`config.mk`:
```
export PLATFORM = ihp-sg13g2
export DESIGN_NAME = kyber_bus_master
export DESIGN_NICKNAME = d
export VERILOG_FILES = /design/src/rtl/kyber_bus_master.sv
export SDC_FILE = /design/constraint.sdc
export NUM_CORES = 1
export LEC_CHECK = 0
export BUFFER_PORTS_ARGS = -buffer_cell sg13g2_buf_2
export CAP_MARGIN = 40
export CORE_ASPECT_RATIO = 0.5
export CORE_UTILIZATION = 35
export DETAILED_ROUTE_END_ITERATION = 16
export SYNTH_ARGS = -nofsm -noshare
export SYNTH_HDL_FRONTEND = slang
export SYNTH_SLANG_ARGS = --single-unit
```
`constraint.sdc`:
```
create_clock -name clk -period 2.3 [get_ports clk]
set_clock_uncertainty 0.05 [all_clocks]
set_input_delay 0.23 -clock clk [delete_from_list [all_inputs] [get_ports clk]]
set_output_delay 0.23 -clock clk [all_outputs]
set_load 0.01 [all_outputs]
```
`src/rtl/kyber_bus_master.sv`:
```
// Bus initiator for the Kyber 32-bit accelerator bus: runs queued WRITE/READ/POLL commands.
// Optional REQ timeout/abort is built only when KYBER_BUS_TIMEOUT_EN is defined.
module kyber_bus_master #(
  parameter int unsigned LEN_W          = 8,
  parameter int unsigned POLL_MAX       = 1024,
  parameter int unsigned TIMEOUT_CYCLES = 255
) (
  input  logic             clk,
  input  logic             rst_n,
  input  logic             cmd_valid,
  output logic             cmd_ready,
  input  logic [1:0]       cmd_op,
  input  logic [31:0]      cmd_addr,
  input  logic [LEN_W-1:0] cmd_len,
  input  logic [31:0]      cmd_mask,
  input  logic [31:0]      cmd_cmp,
  input  logic             wr_valid,
  output logic             wr_ready,
  input  logic [31:0]      wr_data,
  output logic             rsp_valid,
  input  logic             rsp_ready,
  output logic [31:0]      rsp_data,
  output logic             rsp_err,
  output logic             done,
  output logic             done_err,
  output logic             busy,
  output logic             bus_enable,
  output logic             bus_write,
  output logic [31:0]      bus_addr,
  output logic [31:0]      bus_wdata,
  input  logic [31:0]      bus_rdata,
  input  logic             bus_ready
);
  localparam int unsigned PollW = $clog2(POLL_MAX + 1);
  localparam logic [1:0] OpWrite = 2'b00;
  localparam logic [1:0] OpRead  = 2'b01;
  localparam logic [1:0] OpPoll  = 2'b10;

  typedef enum logic [2:0] {StIdle, StWdat, StReq, StRsp, StGap, StDone} state_e;

  state_e           state_q, state_d;
  logic [1:0]       op_q, op_d;
  logic [31:0]      addr_q, addr_d, mask_q, mask_d, cmp_q, cmp_d;
  logic [LEN_W-1:0] len_q, len_d, beat_q, beat_d;
  logic [PollW-1:0] poll_q, poll_d;
  logic             err_q, err_d;
  logic             cmd_ready_q, cmd_ready_d, wr_ready_q, wr_ready_d;
  logic             rsp_valid_q, rsp_valid_d, rsp_err_q, rsp_err_d;
  logic [31:0]      rsp_data_q, rsp_data_d;
  logic             done_q, done_d, done_err_q, done_err_d, busy_q, busy_d;
  logic             bus_enable_q, bus_enable_d, bus_write_q, bus_write_d;
  logic [31:0]      bus_addr_q, bus_addr_d, bus_wdata_q, bus_wdata_d;
  logic             match, timeout;

`ifdef KYBER_BUS_TIMEOUT_EN
  localparam int unsigned ToW = (TIMEOUT_CYCLES > 1) ? $clog2(TIMEOUT_CYCLES) : 1;
  logic [ToW-1:0] to_cnt_q, to_cnt_d;
  // Counts unacknowledged REQ cycles of the current beat only.
  assign to_cnt_d = (state_q == StReq && !bus_ready) ? to_cnt_q + ToW'(1) : '0;
  assign timeout  = (to_cnt_q == ToW'(TIMEOUT_CYCLES - 1));
`else
  assign timeout = 1'b0 & (TIMEOUT_CYCLES > 0);
`endif

  assign match = ((bus_rdata & mask_q) == (cmp_q & mask_q));

  always_comb begin
    state_d     = state_q;
    op_d        = op_q;
    addr_d      = addr_q;
    mask_d      = mask_q;
    cmp_d       = cmp_q;
    len_d       = len_q;
    beat_d      = beat_q;
    poll_d      = poll_q;
    err_d       = err_q;
    rsp_data_d  = rsp_data_q;
    rsp_err_d   = rsp_err_q;
    bus_wdata_d = bus_wdata_q;
    unique case (state_q)
      StIdle: begin
        if (cmd_valid) begin
          op_d    = (cmd_op == 2'b11) ? OpRead : cmd_op;
          addr_d  = cmd_addr;
          len_d   = cmd_len;
          mask_d  = cmd_mask;
          cmp_d   = cmd_cmp;
          beat_d  = '0;
          poll_d  = '0;
          err_d   = 1'b0;
          state_d = (cmd_op == OpWrite) ? StWdat : StReq;
        end
      end
      StWdat: begin
        if (wr_valid) begin
          bus_wdata_d = wr_data;
          state_d     = StReq;
        end
      end
      StReq: begin
        if (bus_ready) begin
          if (op_q == OpWrite) begin
            state_d = StGap;
          end else if (op_q == OpRead || match) begin
            rsp_data_d = bus_rdata;
            rsp_err_d  = 1'b0;
            state_d    = StRsp;
          end else if (poll_q == PollW'(POLL_MAX - 1)) begin
            rsp_data_d = bus_rdata;
            rsp_err_d  = 1'b1;
            err_d      = 1'b1;
            state_d    = StRsp;
          end else begin
            poll_d  = poll_q + PollW'(1);
            state_d = StGap;
          end
        end else if (timeout) begin
          err_d = 1'b1;
          if (op_q == OpWrite) begin
            state_d = StDone;
          end else begin
            rsp_data_d = '0;
            rsp_err_d  = 1'b1;
            state_d    = StRsp;
          end
        end
      end
      StRsp: begin
        if (rsp_ready) begin
          if (op_q == OpRead && !err_q && beat_q < len_q) begin
            beat_d  = beat_q + LEN_W'(1);
            state_d = StReq;
          end else begin
            state_d = StDone;
          end
        end
      end
      StGap: begin
        if (op_q == OpPoll) begin
          state_d = StReq;
        end else if (beat_q < len_q) begin
          beat_d  = beat_q + LEN_W'(1);
          state_d = StWdat;
        end else begin
          state_d = StDone;
        end
      end
      StDone:  state_d = StIdle;
      default: state_d = StIdle;
    endcase

    // Outputs are registered: decode them from the state being entered.
    cmd_ready_d  = (state_d == StIdle);
    wr_ready_d   = (state_d == StWdat);
    rsp_valid_d  = (state_d == StRsp);
    done_d       = (state_d == StDone);
    done_err_d   = (state_d == StDone) && err_d;
    busy_d       = (state_d != StIdle);
    bus_enable_d = (state_d == StReq);
    bus_write_d  = (state_d == StReq) && (op_d == OpWrite);
    bus_addr_d   = (state_d == StReq) ? addr_d + (32'(beat_d) << 2) : bus_addr_q;
  end

  always_ff @(posedge clk or negedge rst_n) begin
    if (!rst_n) begin
      state_q      <= StIdle;
      op_q         <= OpWrite;
      addr_q       <= '0;
      mask_q       <= '0;
      cmp_q        <= '0;
      len_q        <= '0;
      beat_q       <= '0;
      poll_q       <= '0;
      err_q        <= 1'b0;
      cmd_ready_q  <= 1'b1;
      wr_ready_q   <= 1'b0;
      rsp_valid_q  <= 1'b0;
      rsp_data_q   <= '0;
      rsp_err_q    <= 1'b0;
      done_q       <= 1'b0;
      done_err_q   <= 1'b0;
      busy_q       <= 1'b0;
      bus_enable_q <= 1'b0;
      bus_write_q  <= 1'b0;
      bus_addr_q   <= '0;
      bus_wdata_q  <= '0;
`ifdef KYBER_BUS_TIMEOUT_EN
      to_cnt_q     <= '0;
`endif
    end else begin
      state_q      <= state_d;
      op_q         <= op_d;
      addr_q       <= addr_d;
      mask_q       <= mask_d;
      cmp_q        <= cmp_d;
      len_q        <= len_d;
      beat_q       <= beat_d;
      poll_q       <= poll_d;
      err_q        <= err_d;
      cmd_ready_q  <= cmd_ready_d;
      wr_ready_q   <= wr_ready_d;
      rsp_valid_q  <= rsp_valid_d;
      rsp_data_q   <= rsp_data_d;
      rsp_err_q    <= rsp_err_d;
      done_q       <= done_d;
      done_err_q   <= done_err_d;
      busy_q       <= busy_d;
      bus_enable_q <= bus_enable_d;
      bus_write_q  <= bus_write_d;
      bus_addr_q   <= bus_addr_d;
      bus_wdata_q  <= bus_wdata_d;
`ifdef KYBER_BUS_TIMEOUT_EN
      to_cnt_q     <= to_cnt_d;
`endif
    end
  end

  assign cmd_ready  = cmd_ready_q;
  assign wr_ready   = wr_ready_q;
  assign rsp_valid  = rsp_valid_q;
  assign rsp_data   = rsp_data_q;
  assign rsp_err    = rsp_err_q;
  assign done       = done_q;
  assign done_err   = done_err_q;
  assign busy       = busy_q;
  assign bus_enable = bus_enable_q;
  assign bus_write  = bus_write_q;
  assign bus_addr   = bus_addr_q;
  assign bus_wdata  = bus_wdata_q;

endmodule

```
* After elaboration in Yosys (flattened, before gate mapping)
Cells that the tools add are included.
** Word-level totals
- Register bits after elaboration :: 234
- Input bits :: 176
** Operators by class
- $add $sub $neg :: 3
- Order comparisons :: 1
- Equal/unequal tests :: 18
- Muxes and demuxes :: 43
- Bitwise operators :: 3
- Reductions and logical operators :: 18
** Operators with widths (count)
- 32-bit 2-to-1 mux :: 6
- 32-bit bitwise AND :: 2
- 11-bit 2-to-1 mux :: 5
- 8-bit 2-to-1 mux :: 5
- 32-bit by 10-bit adder with 32-bit output :: 1
- 32-bit == test :: 1
- 3-bit 2-to-1 mux :: 10
- 8-bit one-hot mux with 3 select lines :: 1
- 11-bit one-hot mux with 2 select lines :: 1
- 3-bit one-hot mux with 5 select lines :: 1
- 3-bit by 2-bit == test with 1-bit output, second input constant :: 4
- 11-bit by 1-bit adder with 11-bit output, second input constant :: 1
- 11-bit by 10-bit == test with 1-bit output, second input constant :: 1
- 2-bit != test, second input constant :: 5
- 1-bit 2-to-1 mux :: 9
- 8-bit by 1-bit adder with 8-bit output, second input constant :: 1
- 8-bit < comparator :: 1
- 2-bit 2-to-1 mux :: 4
- 3-bit by 1-bit == test with 1-bit output, second input constant :: 2
- 3-bit == test, second input constant :: 2
- 2-bit zero test :: 3
- 3-bit zero test :: 2
- 6-bit AND reduction :: 1
- 2-bit == test, second input constant :: 2
- 10 further kinds :: 15

* Depth between registers and ports, before layout
Gate-level depths: netlist of the first run.
- Depth after elaboration :: 9
- Mapped depth :: 19
- Mapped depth without buffers :: 13

* Worst setup path before layout of the first run
No wires, ideal clock.
- Kind :: flip-flop to flip-flop
- Start point :: register beat_q[2]
- End point :: register bus_addr_q[29], in the netlist bus_addr[29]
- Library setup time :: 0.122 ns
- Arrival time :: 2.039 ns
- Required time :: 2.128 ns
- Setup slack :: 0.089 ns
- Stages on the path, launching flop included :: 18
- Buffers on the path :: 5
- Period minus slack after synthesis :: 2.211 ns
- Path through :: dfrbpq_1 buf_16 xor2_1 a221oi_1 a221oi_1 or2_1 buf_8 a21oi_1 a221oi_1 nand4_1 o21ai_1 buf_4 a22oi_1 buf_4 buf_16 nor4_2 xnor2_1 o21ai_1
** Between the ends
- Longest elaborated chain between the ends :: 6
** Ends and longest elaborated chain
- start, declared :: RTL line 44 : logic [LEN_W-1:0] len_q, len_d, beat_q, beat_d;
- start signal, assigned :: RTL line 197 : beat_q <= beat_d;
- 8-bit < comparator :: RTL line 130, 141
- 1-bit logical AND :: RTL line 130 : if (op_q == OpRead && !err_q && beat_q < len_q) begin
- 8-bit 2-to-1 mux or 3-bit 2-to-1 mux (tied branches) :: RTL line 130
- 8-bit 2-to-1 mux or 3-bit 2-to-1 mux (tied branches) :: RTL line 129 : if (rsp_ready) begin
- 8-bit one-hot mux with 3 select lines or 3-bit one-hot mux with 5 select lines (tied branches) :: RTL line 80 : unique case (state_q)
- 32-bit by 10-bit adder with 32-bit output or 3-bit by 2-bit == test with 1-bit output (tied branches) :: RTL line 161 : bus_addr_d = (state_d == StReq) ? addr_d + (32'(beat_d) << 2) : bus_addr_q;
- end signal, assigned :: RTL line 210 : bus_addr_q <= bus_addr_d;
- end, declared :: RTL line 52 : logic [31:0] bus_addr_q, bus_addr_d, bus_wdata_q, bus_wdata_d;
Parallel ways exist; a longest one is shown, timed or not.
A chain may end at the register's enable or synchronous reset.

* Worst setup path after layout of the first run
- Start point :: register beat_q[2]
- End point :: register bus_addr_q[13], in the netlist bus_addr[13]
Same word-level chain as after synthesis.

==> results_dict.tcl, run 1 <==
set metrics [dict create \
    status "complete, but fails checks" \
    violations "negative setup slack" \
    syn_area_sq_um 20220 \
    first_pass_iters 4 \
    diodes 0 \
    layoutNonFillerInstCount 1387 \
    path_clk_slew_ps 20 \
    drv_fanout 0 \
    crit_path_max_fanout 8 \
    fin_ws_ps -3.804 \
    vias 8456 \
    root_buffer "buf_16" \
    cts_inserted_buffers 39 \
    min_from "cmd_cmp[20]" \
    ys_ff_latch 234 \
    drcViolationCount 0 \
    post-place-ws_ps -93.98 \
    synth_fp_nets 1116 \
    rsz0062_at_grt "yes" \
    grt_overflow 0 \
    die_y_microns 204.9 \
    grt_max_degree 9 \
    grt_usage 0.07377 \
    cp-end-kind "flip-flop" \
    cp-startpoint "beat_q[2]$_DFF_PN0_" \
    grt_pass1_wl_mm 66.54 \
    hold_buffers 0 \
    power.density_nw_per_um2 703.1 \
    vias_per_cell 6.097 \
    syn_to_final_growth_pct 26.45 \
    wire_per_inst_microns 32.53 \
    rows 44 \
    ys_seq_area_frac 0.5671 \
    fin_crit_ps 2304 \
    io_pins 281 \
    core_area_sq_um 56440 \
    final_common_cell "buf_2" \
    cp-start-kind "flip-flop" \
    ant_nets 0 \
    clk_path_buf_depth 3 \
    ys.flop_type "dfrbpq_1" \
    h-tree-depth 3 \
    dieArea_sq_um 76830 \
    grt_pass1_vias 8948 \
    wl_metal4_microns 919 \
    dp_cells 1313 \
    mostFrequentLayoutCells "300 x buf_2, 228 x dfrbpq_1, 171 x mux2_1, 155 x buf_1, 74 x o21ai_1" \
    synthCells 940 \
    nFillCells 3220 \
    wl_metal3_mm 15.67 \
    fin_tns_setup_ps -3.804 \
    crit_type "reg -> reg" \
    synth_warnings 1 \
    rr_startpoint "beat_q[2]$_DFF_PN0_" \
    clock.fmax_mhz 434.1 \
    antenna_found_initial 0 \
    p_leak_nw 2127 \
    hold_path_class "in -> reg" \
    tap_cells 0 \
    cts_num_sinks 234 \
    cts_tree "done" \
    crit_arrival_ps 2370 \
    drive_above_1_share 0.2978 \
    worst_pin_slew_ps 266.9 \
    max-vdd-ir-drop_uv 5550 \
    initial_core_util 0.3582 \
    clk_latency_ps 260 \
    hold_viol 0 \
    final_nets 1562 \
    gp_congestion 0.4988 \
    drv_slew 0 \
    port_buffers 280 \
    timing.final.crit_share 1.002 \
    drtIter0Drc 364 \
    ys_types 40 \
    wl_metal2_mm 28.52 \
    finalSetupViolCount 1 \
    cap_violations 0 \
    dp_hpwl_mm 35.79 \
    die_w_microns 374.9 \
    avgSynthCellArea_sq_um 21.51 \
    drt_wl_total_mm 45.11 \
    max_slew_margin 0.8936 \
    cp.required_ps 2370 \
]
[power breakdown]
part           switching, mW  internal, mW  total [mW]
logic                   2.45          2.78        5.23
registers              0.652          8.15        8.80
clock network           1.28          2.66        3.94
[path summary, 6_finish.rpt]
kind                       slack, ps  cells after the start                         to
setup / recovery                  -4                     15   bus_addr[13]$_DFFE_PN0P_
hold / removal                   110                      2      cmp_q[20]$_DFFE_PN0P_
setup reg to reg                  -4                     15   bus_addr[13]$_DFFE_PN0P_
hold reg to reg                  230                      1     poll_q[10]$_DFFE_PN0P_
max in group asynchronous       1270                      4  bus_wdata[12]$_DFFE_PN0P_
min in group asynchronous        190                      1   rsp_data[22]$_DFFE_PN0P_
[sequential cells by signal (all words and copies together), names as in the netlist]
| register | cells |
|---|---|
| rsp_err | 1 |
| state_q | 3 |
| wr_ready | 1 |
| addr_q | 32 |
| bus_addr | 32 |
| len_q | 8 |
| cmd_ready | 1 |
| err_q | 1 |
| mask_q | 32 |
| beat_q | 8 |
| rsp_valid | 1 |
| bus_enable | 1 |
| cmp_q | 32 |
| done_err | 1 |
| rsp_data | 32 |
| bus_wdata | 32 |
| done | 1 |
| op_q | 2 |
| bus_write | 1 |
| poll_q | 11 |
| busy | 1 |
[stage by stage]
stage | util | hold slack [ps] | total power, mW | area (sq um)
global placement | 0.4117 | 217.7 | 13.80 | 23240
detailed placement | 0.4117 | 220.5 | 13.93 | 23240
global route | 0.4529 | 57.33 | 18.80 | 25560
CTS | 0.4469 | 68.27 | 17.97 | 25220
floorplan | - | 207.7 | 12.08 | 20220
finish | 0.4529 | 110.1 | 17.97 | 25560
[logic make-up after synthesis]
group	Yosys count	synth area share
flops	234	0.5671
simple gates	232	0.1074
mux	172	0.1545
compound gates	141	0.07032
buf+inv	93	0.05188
xor+xnor	68	0.04883
[metal layers]
layer | GRT usage | vias up | part of all wire
Metal3 | 0.09696 | 150 | 0.35
Metal4 | 0.0006704 | 2 | 0.020
Metal5 | 0 | - | 0.00013
Metal1 | - | 4355 | -
Metal2 | 0.2106 | 3949 | 0.63
[critical path, stage by stage, from the launching register on]
cell and delay [ps]:
dfrbpq_1 200, xor2_1 120, a221oi_1 50, a221oi_1 150, buf_2 130, or2_2 140, nand4_1 180, a22oi_1 140
nand4_1 170, o21ai_1 190, a22oi_1 120, buf_8 120, buf_16 80, nand3b_1 110, xor2_1 120, o21ai_1 110
[timing repair]
item                                    4_1_cts  5_1_grt
resized for setup                             4       34
endpoints found under the setup margin       20       53
setup buffers                                 7       26
endpoints found under the hold margin         0        0
pin swaps                                     9       50
[Yosys cell counts (2+ instances only)]
cell        n  area share
a21o_1      7      0.0044
a21oi_1    23       0.010
a21oi_2     4      0.0029
a221oi_1   10      0.0072
a22oi_1    23       0.012
and2_1     13      0.0058
and3_1      2      0.0013
and4_1      2      0.0014
buf_1      29       0.010
buf_16      3      0.0067
buf_2       9      0.0040
buf_4      15       0.011
buf_8      11       0.013
dfrbpq_1  234        0.57
inv_1      25      0.0067
mux2_1    171        0.15
nand2_1    64       0.023
nand2b_1   15      0.0067
nand2b_2    2      0.0014
nand3_1    12      0.0054
nand3b_1   11      0.0069
nand4_1    14      0.0075
nor2_1     39       0.014
nor2b_1    13      0.0058
nor3_1     11      0.0049
nor3_2     11      0.0089
nor4_1      6      0.0032
nor4_2      3      0.0032
o21ai_1    74       0.033
or2_1       6      0.0027
or3_1       2      0.0013
or3_2       2      0.0014
xnor2_1    30       0.022
xor2_1     38       0.027
[layout make-up]
type	instances	area [sq um]	area share
Inverter	26	145.2	0.005678
Multi-Input combinational cell	613	7806	0.3053
Clock buffer	42	1905	0.07453
Timing Repair Buffer	472	4233	0.1656
Sequential cell	234	11470	0.4489
No activity file was read; power rests on OpenSTA's default activity.
==> inputs of run 2 (changes only) <==
- CELL_PAD_IN_SITES_DETAIL_PLACEMENT: unset -> 1
- CELL_PAD_IN_SITES_GLOBAL_PLACEMENT: unset -> 1
- PLACE_DENSITY_LB_ADDON: unset -> 0.1
- SKIP_LAST_GASP: unset -> 1
- SLEW_MARGIN: unset -> 5
==> results_dict.tcl, run 2 (synthesis results as in run 1) <==
set metrics [dict create \
    status "complete, but fails checks" \
    violations "negative setup slack" \
    reg2reg_to "bus_addr[5]$_DFFE_PN0P_" \
    cts_num_sinks 234 \
    cap_violations 0 \
    p_int_mw 13.65 \
    dieArea_sq_um 76830 \
    h-tree-depth 3 \
    worst-path-buf-inv 14 \
    nFillCells 3641 \
    multi_input_area_sq_um 7831 \
    cpMostUsedCell "buf_1" \
    pwr-share-clk 0.218 \
    drv_slew 0 \
    die_y_microns 204.9 \
    grt_pass1_wl_mm 72.30 \
    worst_pin_slew_ps 337.6 \
    cp-end-kind "flip-flop" \
    clock.fmax_mhz 401.9 \
    rsz0062_at_grt "yes" \
    max-vdd-ir-drop_uv 6023 \
    cts_inserted_buffers 39 \
    final_common_cell "buf_2" \
    syn_to_final_growth_pct 29.25 \
    final_core_util 0.4629 \
    max_slew_margin 0.8654 \
    totalPowerFinal_mw 18.10 \
    fin_crit_ps 2488 \
    grt_pass1_vias 9740 \
    grt_usage 0.08046 \
    hold_path_class "in -> reg" \
    path_cells "nand2b_2, a221oi_1, nor3_2, buf_2, nand2_2, o21ai_1, a221oi_1, buf_1, buf_1, buf_1, buf_1, buf_1, buf_1, buf_1, buf_1, buf_1, buf_1, buf_1, buf_1, buf_1, nand2_2, xnor2_1, a21oi_1" \
    fin_tns_setup_ps -1849 \
    swShare 0.2460 \
    diodes 0 \
    cp-start-kind "flip-flop" \
    r2r_cells 23 \
    cpMaxStageDelayCell "a221oi_1" \
    dp_hpwl_mm 38.47 \
    clk_path_buf_depth 3 \
    hold_viol 0 \
    path_clk_slew_ps 20 \
    grt_overflow 0 \
    p_seq_frac 0.483 \
    p_comb_frac 0.299 \
    final_nets 1640 \
    r2r_slack_ps -190 \
    crit_path_max_fanout 4 \
    finalSetupViolCount 23 \
    initial_core_util 0.3582 \
    worst_hold_path.num_cells 2 \
    rows 44 \
    power.density_nw_per_um2 692.8 \
    holdPathEnd "mask_q[30]$_DFFE_PN0P_" \
    vias_per_cell 5.922 \
    final_area_sq_um 26130 \
    clk_latency_ps 270 \
    max_stage_delay_ps 230 \
    placed_cell_area_sq_um 23640 \
    drt_wl_total_mm 48.21 \
    wire_per_inst_microns 32.91 \
    drtIter0Drc 349 \
    fin_ws_ps -188.3 \
    gp_congestion 0.5556 \
    crit_type "reg -> reg" \
    root_buffer "buf_16" \
    first_pass_iters 4 \
    crit_arrival_ps 2580 \
    antenna_found_initial 0 \
    drv_fanout 0 \
    min_from "cmd_mask[30]" \
    seq_area_sq_um 11470 \
    tap_cells 0 \
    mostFrequentLayoutCells "307 x buf_2, 229 x dfrbpq_1, 226 x buf_1, 171 x mux2_1, 74 x o21ai_1" \
    cts_tree "done" \
    p_leak_nw 1968 \
    cp.required_ps 2390 \
    drcViolationCount 0 \
    vias 8676 \
    ant_nets 0 \
    grt_max_degree 9 \
    p_sw_mw 4.453 \
    io_pins 281 \
    port_buffers 280 \
    drive_above_1_share 0.2908 \
    hold_ws_ps 106.9 \
    core_area_sq_um 56440 \
    timing.final.crit_share 1.082 \
    cpLargestDelayFamily "buffers and inverters" \
    rr_startpoint "len_q[5]$_DFFE_PN0P_" \
    die_w_microns 374.9 \
]
## run 2: changes by cell type in the layout (fill, tap and decap cells not counted), moves of 2 or more
cell	change
nor2_2	+4
buf_2	+7
nand2_1	-2
buf_1	+71
buf_4	+4
nor2_1	-4
buf_8	-4
nand2_2	+2
## run 2: repair_timing
item | CTS | global route
setup buffers | 27 | 21
pin swaps | 31 | 55
setup endpoints to repair | 22 | 62
hold buffers | 0 | 0
gates resized for setup | 22 | 32
## run 2: per-layer routing
layer   wire [microns]  vias to the layer above  global-route usage
Metal2           27350                     4072              0.2028
Metal5               0                        -                   0
Metal4             472                        0           0.0004469
Metal3           20380                       79              0.1269
Metal1               -                     4525                   -
## run 2: layout make-up
cell class	count	share of cell area
repair buffers	550	0.1828
multi-input cells	613	0.2997
flip-flops and latches	234	0.4391
clock buffers	42	0.07291
inverters	26	0.005555
## run 2: worst max path at each step
stage | cells after the start | end | startpoint
floorplan | 17 | bus_addr[29]$_DFFE_PN0P_ | beat_q[2]$_DFF_PN0_
global placement | 15 | bus_addr[30]$_DFFE_PN0P_ | cmd_valid
detailed placement | 15 | bus_addr[13]$_DFFE_PN0P_ | cmd_valid
CTS | 18 | bus_addr[23]$_DFFE_PN0P_ | len_q[0]$_DFFE_PN0P_
global route | 23 | bus_addr[5]$_DFFE_PN0P_ | len_q[5]$_DFFE_PN0P_
finish | 23 | bus_addr[5]$_DFFE_PN0P_ | len_q[5]$_DFFE_PN0P_
## run 2: power groups by stage
stage | Combinational, mW | Sequential (mW) | Clock [mW]
after floorplan | 3.27 | 8.81 | 0
after global placement | 5.18 | 8.76 | 0
after detailed placement | 5.26 | 8.80 | 0
after CTS | 5.40 | 8.78 | 4.03
after global routing | 5.97 | 8.91 | 4.18
final | 5.41 | 8.75 | 3.94
## run 2: stage by stage
stage          std cells  setup slack [ps]
6_report            1465            -188.3
5_1_grt             1465            -337.5
4_1_cts             1449            -50.77
3_5_place_dp        1380            -194.5
3_3_place_gp        1380            -98.60
2_1_floorplan        940             88.99
==> inputs of run 3 (changes only) <==
- MAX_ROUTING_LAYER: unset -> Metal4
- PLACE_DENSITY: unset -> 0.73
- PLACE_DENSITY_LB_ADDON: 0.1 -> unset
==> results_dict.tcl, run 3 (synthesis results as in run 1) <==
set metrics [dict create \
    timing.final.crit_share 1.038 \
    drcViolationCount 0 \
    crit_arrival_ps 2460 \
    port_buffers 280 \
    clk_path_buf_depth 3 \
    gp_congestion 0.5886 \
    max-vdd-ir-drop_uv 48040 \
    hold_ws_ps 110.6 \
    crit_path_max_fanout 6 \
    fin_crit_ps 2388 \
    ant_nets 0 \
    hold_path_class "in -> reg" \
    rr_startpoint "beat_q[2]$_DFF_PN0_" \
    grt_overflow 0 \
    drt_wl_total_mm 48.91 \
    wire_per_inst_microns 34.61 \
    grt_pass1_vias 9566 \
    die_w_microns 374.9 \
    io_pins 281 \
    max_slew_margin 0.8664 \
    final_core_util 0.4552 \
    post-place-ws_ps -132.8 \
    drv_fanout 0 \
    status "complete, but fails checks" \
    power.density_nw_per_um2 701.4 \
    p_leak_nw 1981 \
    syn_to_final_growth_pct 27.08 \
    cts_inserted_buffers 39 \
    totalPowerFinal_mw 18.02 \
    fin_ws_ps -87.88 \
    antenna_found_initial 0 \
    first_pass_iters 4 \
    hold_buffers 0 \
    final_nets 1588 \
    grt_max_degree 9 \
    cp-startpoint "beat_q[2]$_DFF_PN0_" \
    hold_viol 0 \
    worst_pin_slew_ps 335.0 \
    rows 44 \
    nFillCells 3679 \
    rsz0062_at_grt "yes" \
    cap_violations 0 \
    grt_usage 0.1116 \
    dp_hpwl_mm 38.87 \
    dieArea_sq_um 76830 \
    mostFrequentLayoutCells "296 x buf_2, 229 x dfrbpq_1, 188 x buf_1, 171 x mux2_1, 74 x o21ai_1" \
    initial_core_util 0.3582 \
    drtIter0Drc 490 \
    diodes 0 \
    crit_type "reg -> reg" \
    path_clk_slew_ps 30 \
    cp-end-kind "flip-flop" \
    final_common_cell "buf_2" \
    root_buffer "buf_16" \
    cts_tree "done" \
    die_y_microns 204.9 \
    min_from "cmd_cmp[18]" \
    violations "negative setup slack" \
    grt_pass1_wl_mm 72.66 \
    tap_cells 0 \
    cp-start-kind "flip-flop" \
    drv_slew 0 \
    drive_above_1_share 0.2895 \
    core_area_sq_um 56440 \
    cts_num_sinks 234 \
    finalSetupViolCount 22 \
    vias 8642 \
    clock.fmax_mhz 418.8 \
    h-tree-depth 3 \
    cp.required_ps 2370 \
    vias_per_cell 6.116 \
    clk_latency_ps 260 \
]
[run 3: what timing repair did]
action | 4_1_cts | 5_1_grt
pin swaps | 14 | 48
setup buffers | 12 | 15
endpoints found under the setup margin | 38 | 62
resized for setup | 13 | 33
[run 3: worst paths after layout]
| kind | endpoint | slack [ps] | cells after the start |
|---|---|---|---|
| setup / recovery | bus_addr[16]$_DFFE_PN0P_ | -90 | 18 |
| hold / removal | cmp_q[18]$_DFFE_PN0P_ | 110 | 2 |
| setup reg to reg | bus_addr[16]$_DFFE_PN0P_ | -90 | 18 |
| hold reg to reg | bus_addr[12]$_DFFE_PN0P_ | 240 | 2 |
| max in group asynchronous | rsp_data[2]$_DFFE_PN0P_ | 1240 | 4 |
| min in group asynchronous | rsp_data[17]$_DFFE_PN0P_ | 240 | 1 |
[run 3: worst max-delay path, stage by stage (launching register included)]
cell and delay (ps):
dfrbpq_1 200, xor2_1 130, a221oi_1 60, a221oi_1 160, buf_2 130, buf_1 80, nand2_2 50, o21ai_1 90
buf_2 150, a21o_1 140, inv_2 40, a221oi_1 190, o21ai_1 150, a22oi_1 150, buf_8 130, buf_8 80
nor2_1 50, xnor2_1 100, o21ai_1 100
[run 3: layout make-up]
class,count,area (sq um),share of cell area
clock buffers,42,1905,0.07416
flip-flops and latches,234,11470,0.4466
multi-input cells,613,7809,0.3040
repair buffers,498,4356,0.1696
inverters,26,147.0,0.005721
[run 3: report_power, final]
part           switching [mW]  internal, mW
logic                    2.58          2.71
registers               0.666          8.15
clock network            1.26          2.66
[run 3: metrics by stage]
| stage | setup TNS (ps) | cell area (sq um) | instances |
|---|---|---|---|
| floorplan | 0 | 20220 | 940 |
| global placement | -1021 | 23400 | 1344 |
| detailed placement | -2313 | 23400 | 1344 |
| finish | -1192 | 25690 | 1413 |
| global route | -5106 | 25690 | 1413 |
| CTS | -220.7 | 25440 | 1398 |
[run 3: metal layers]
metal | global-route usage | routed length (microns) | up-vias
Metal2 | 0.2304 | 31120 | 4138
Metal3 | 0.1060 | 17150 | 102
Metal5 | - | 0 | -
Metal4 | 0 | 645 | 0
Metal1 | - | - | 4402
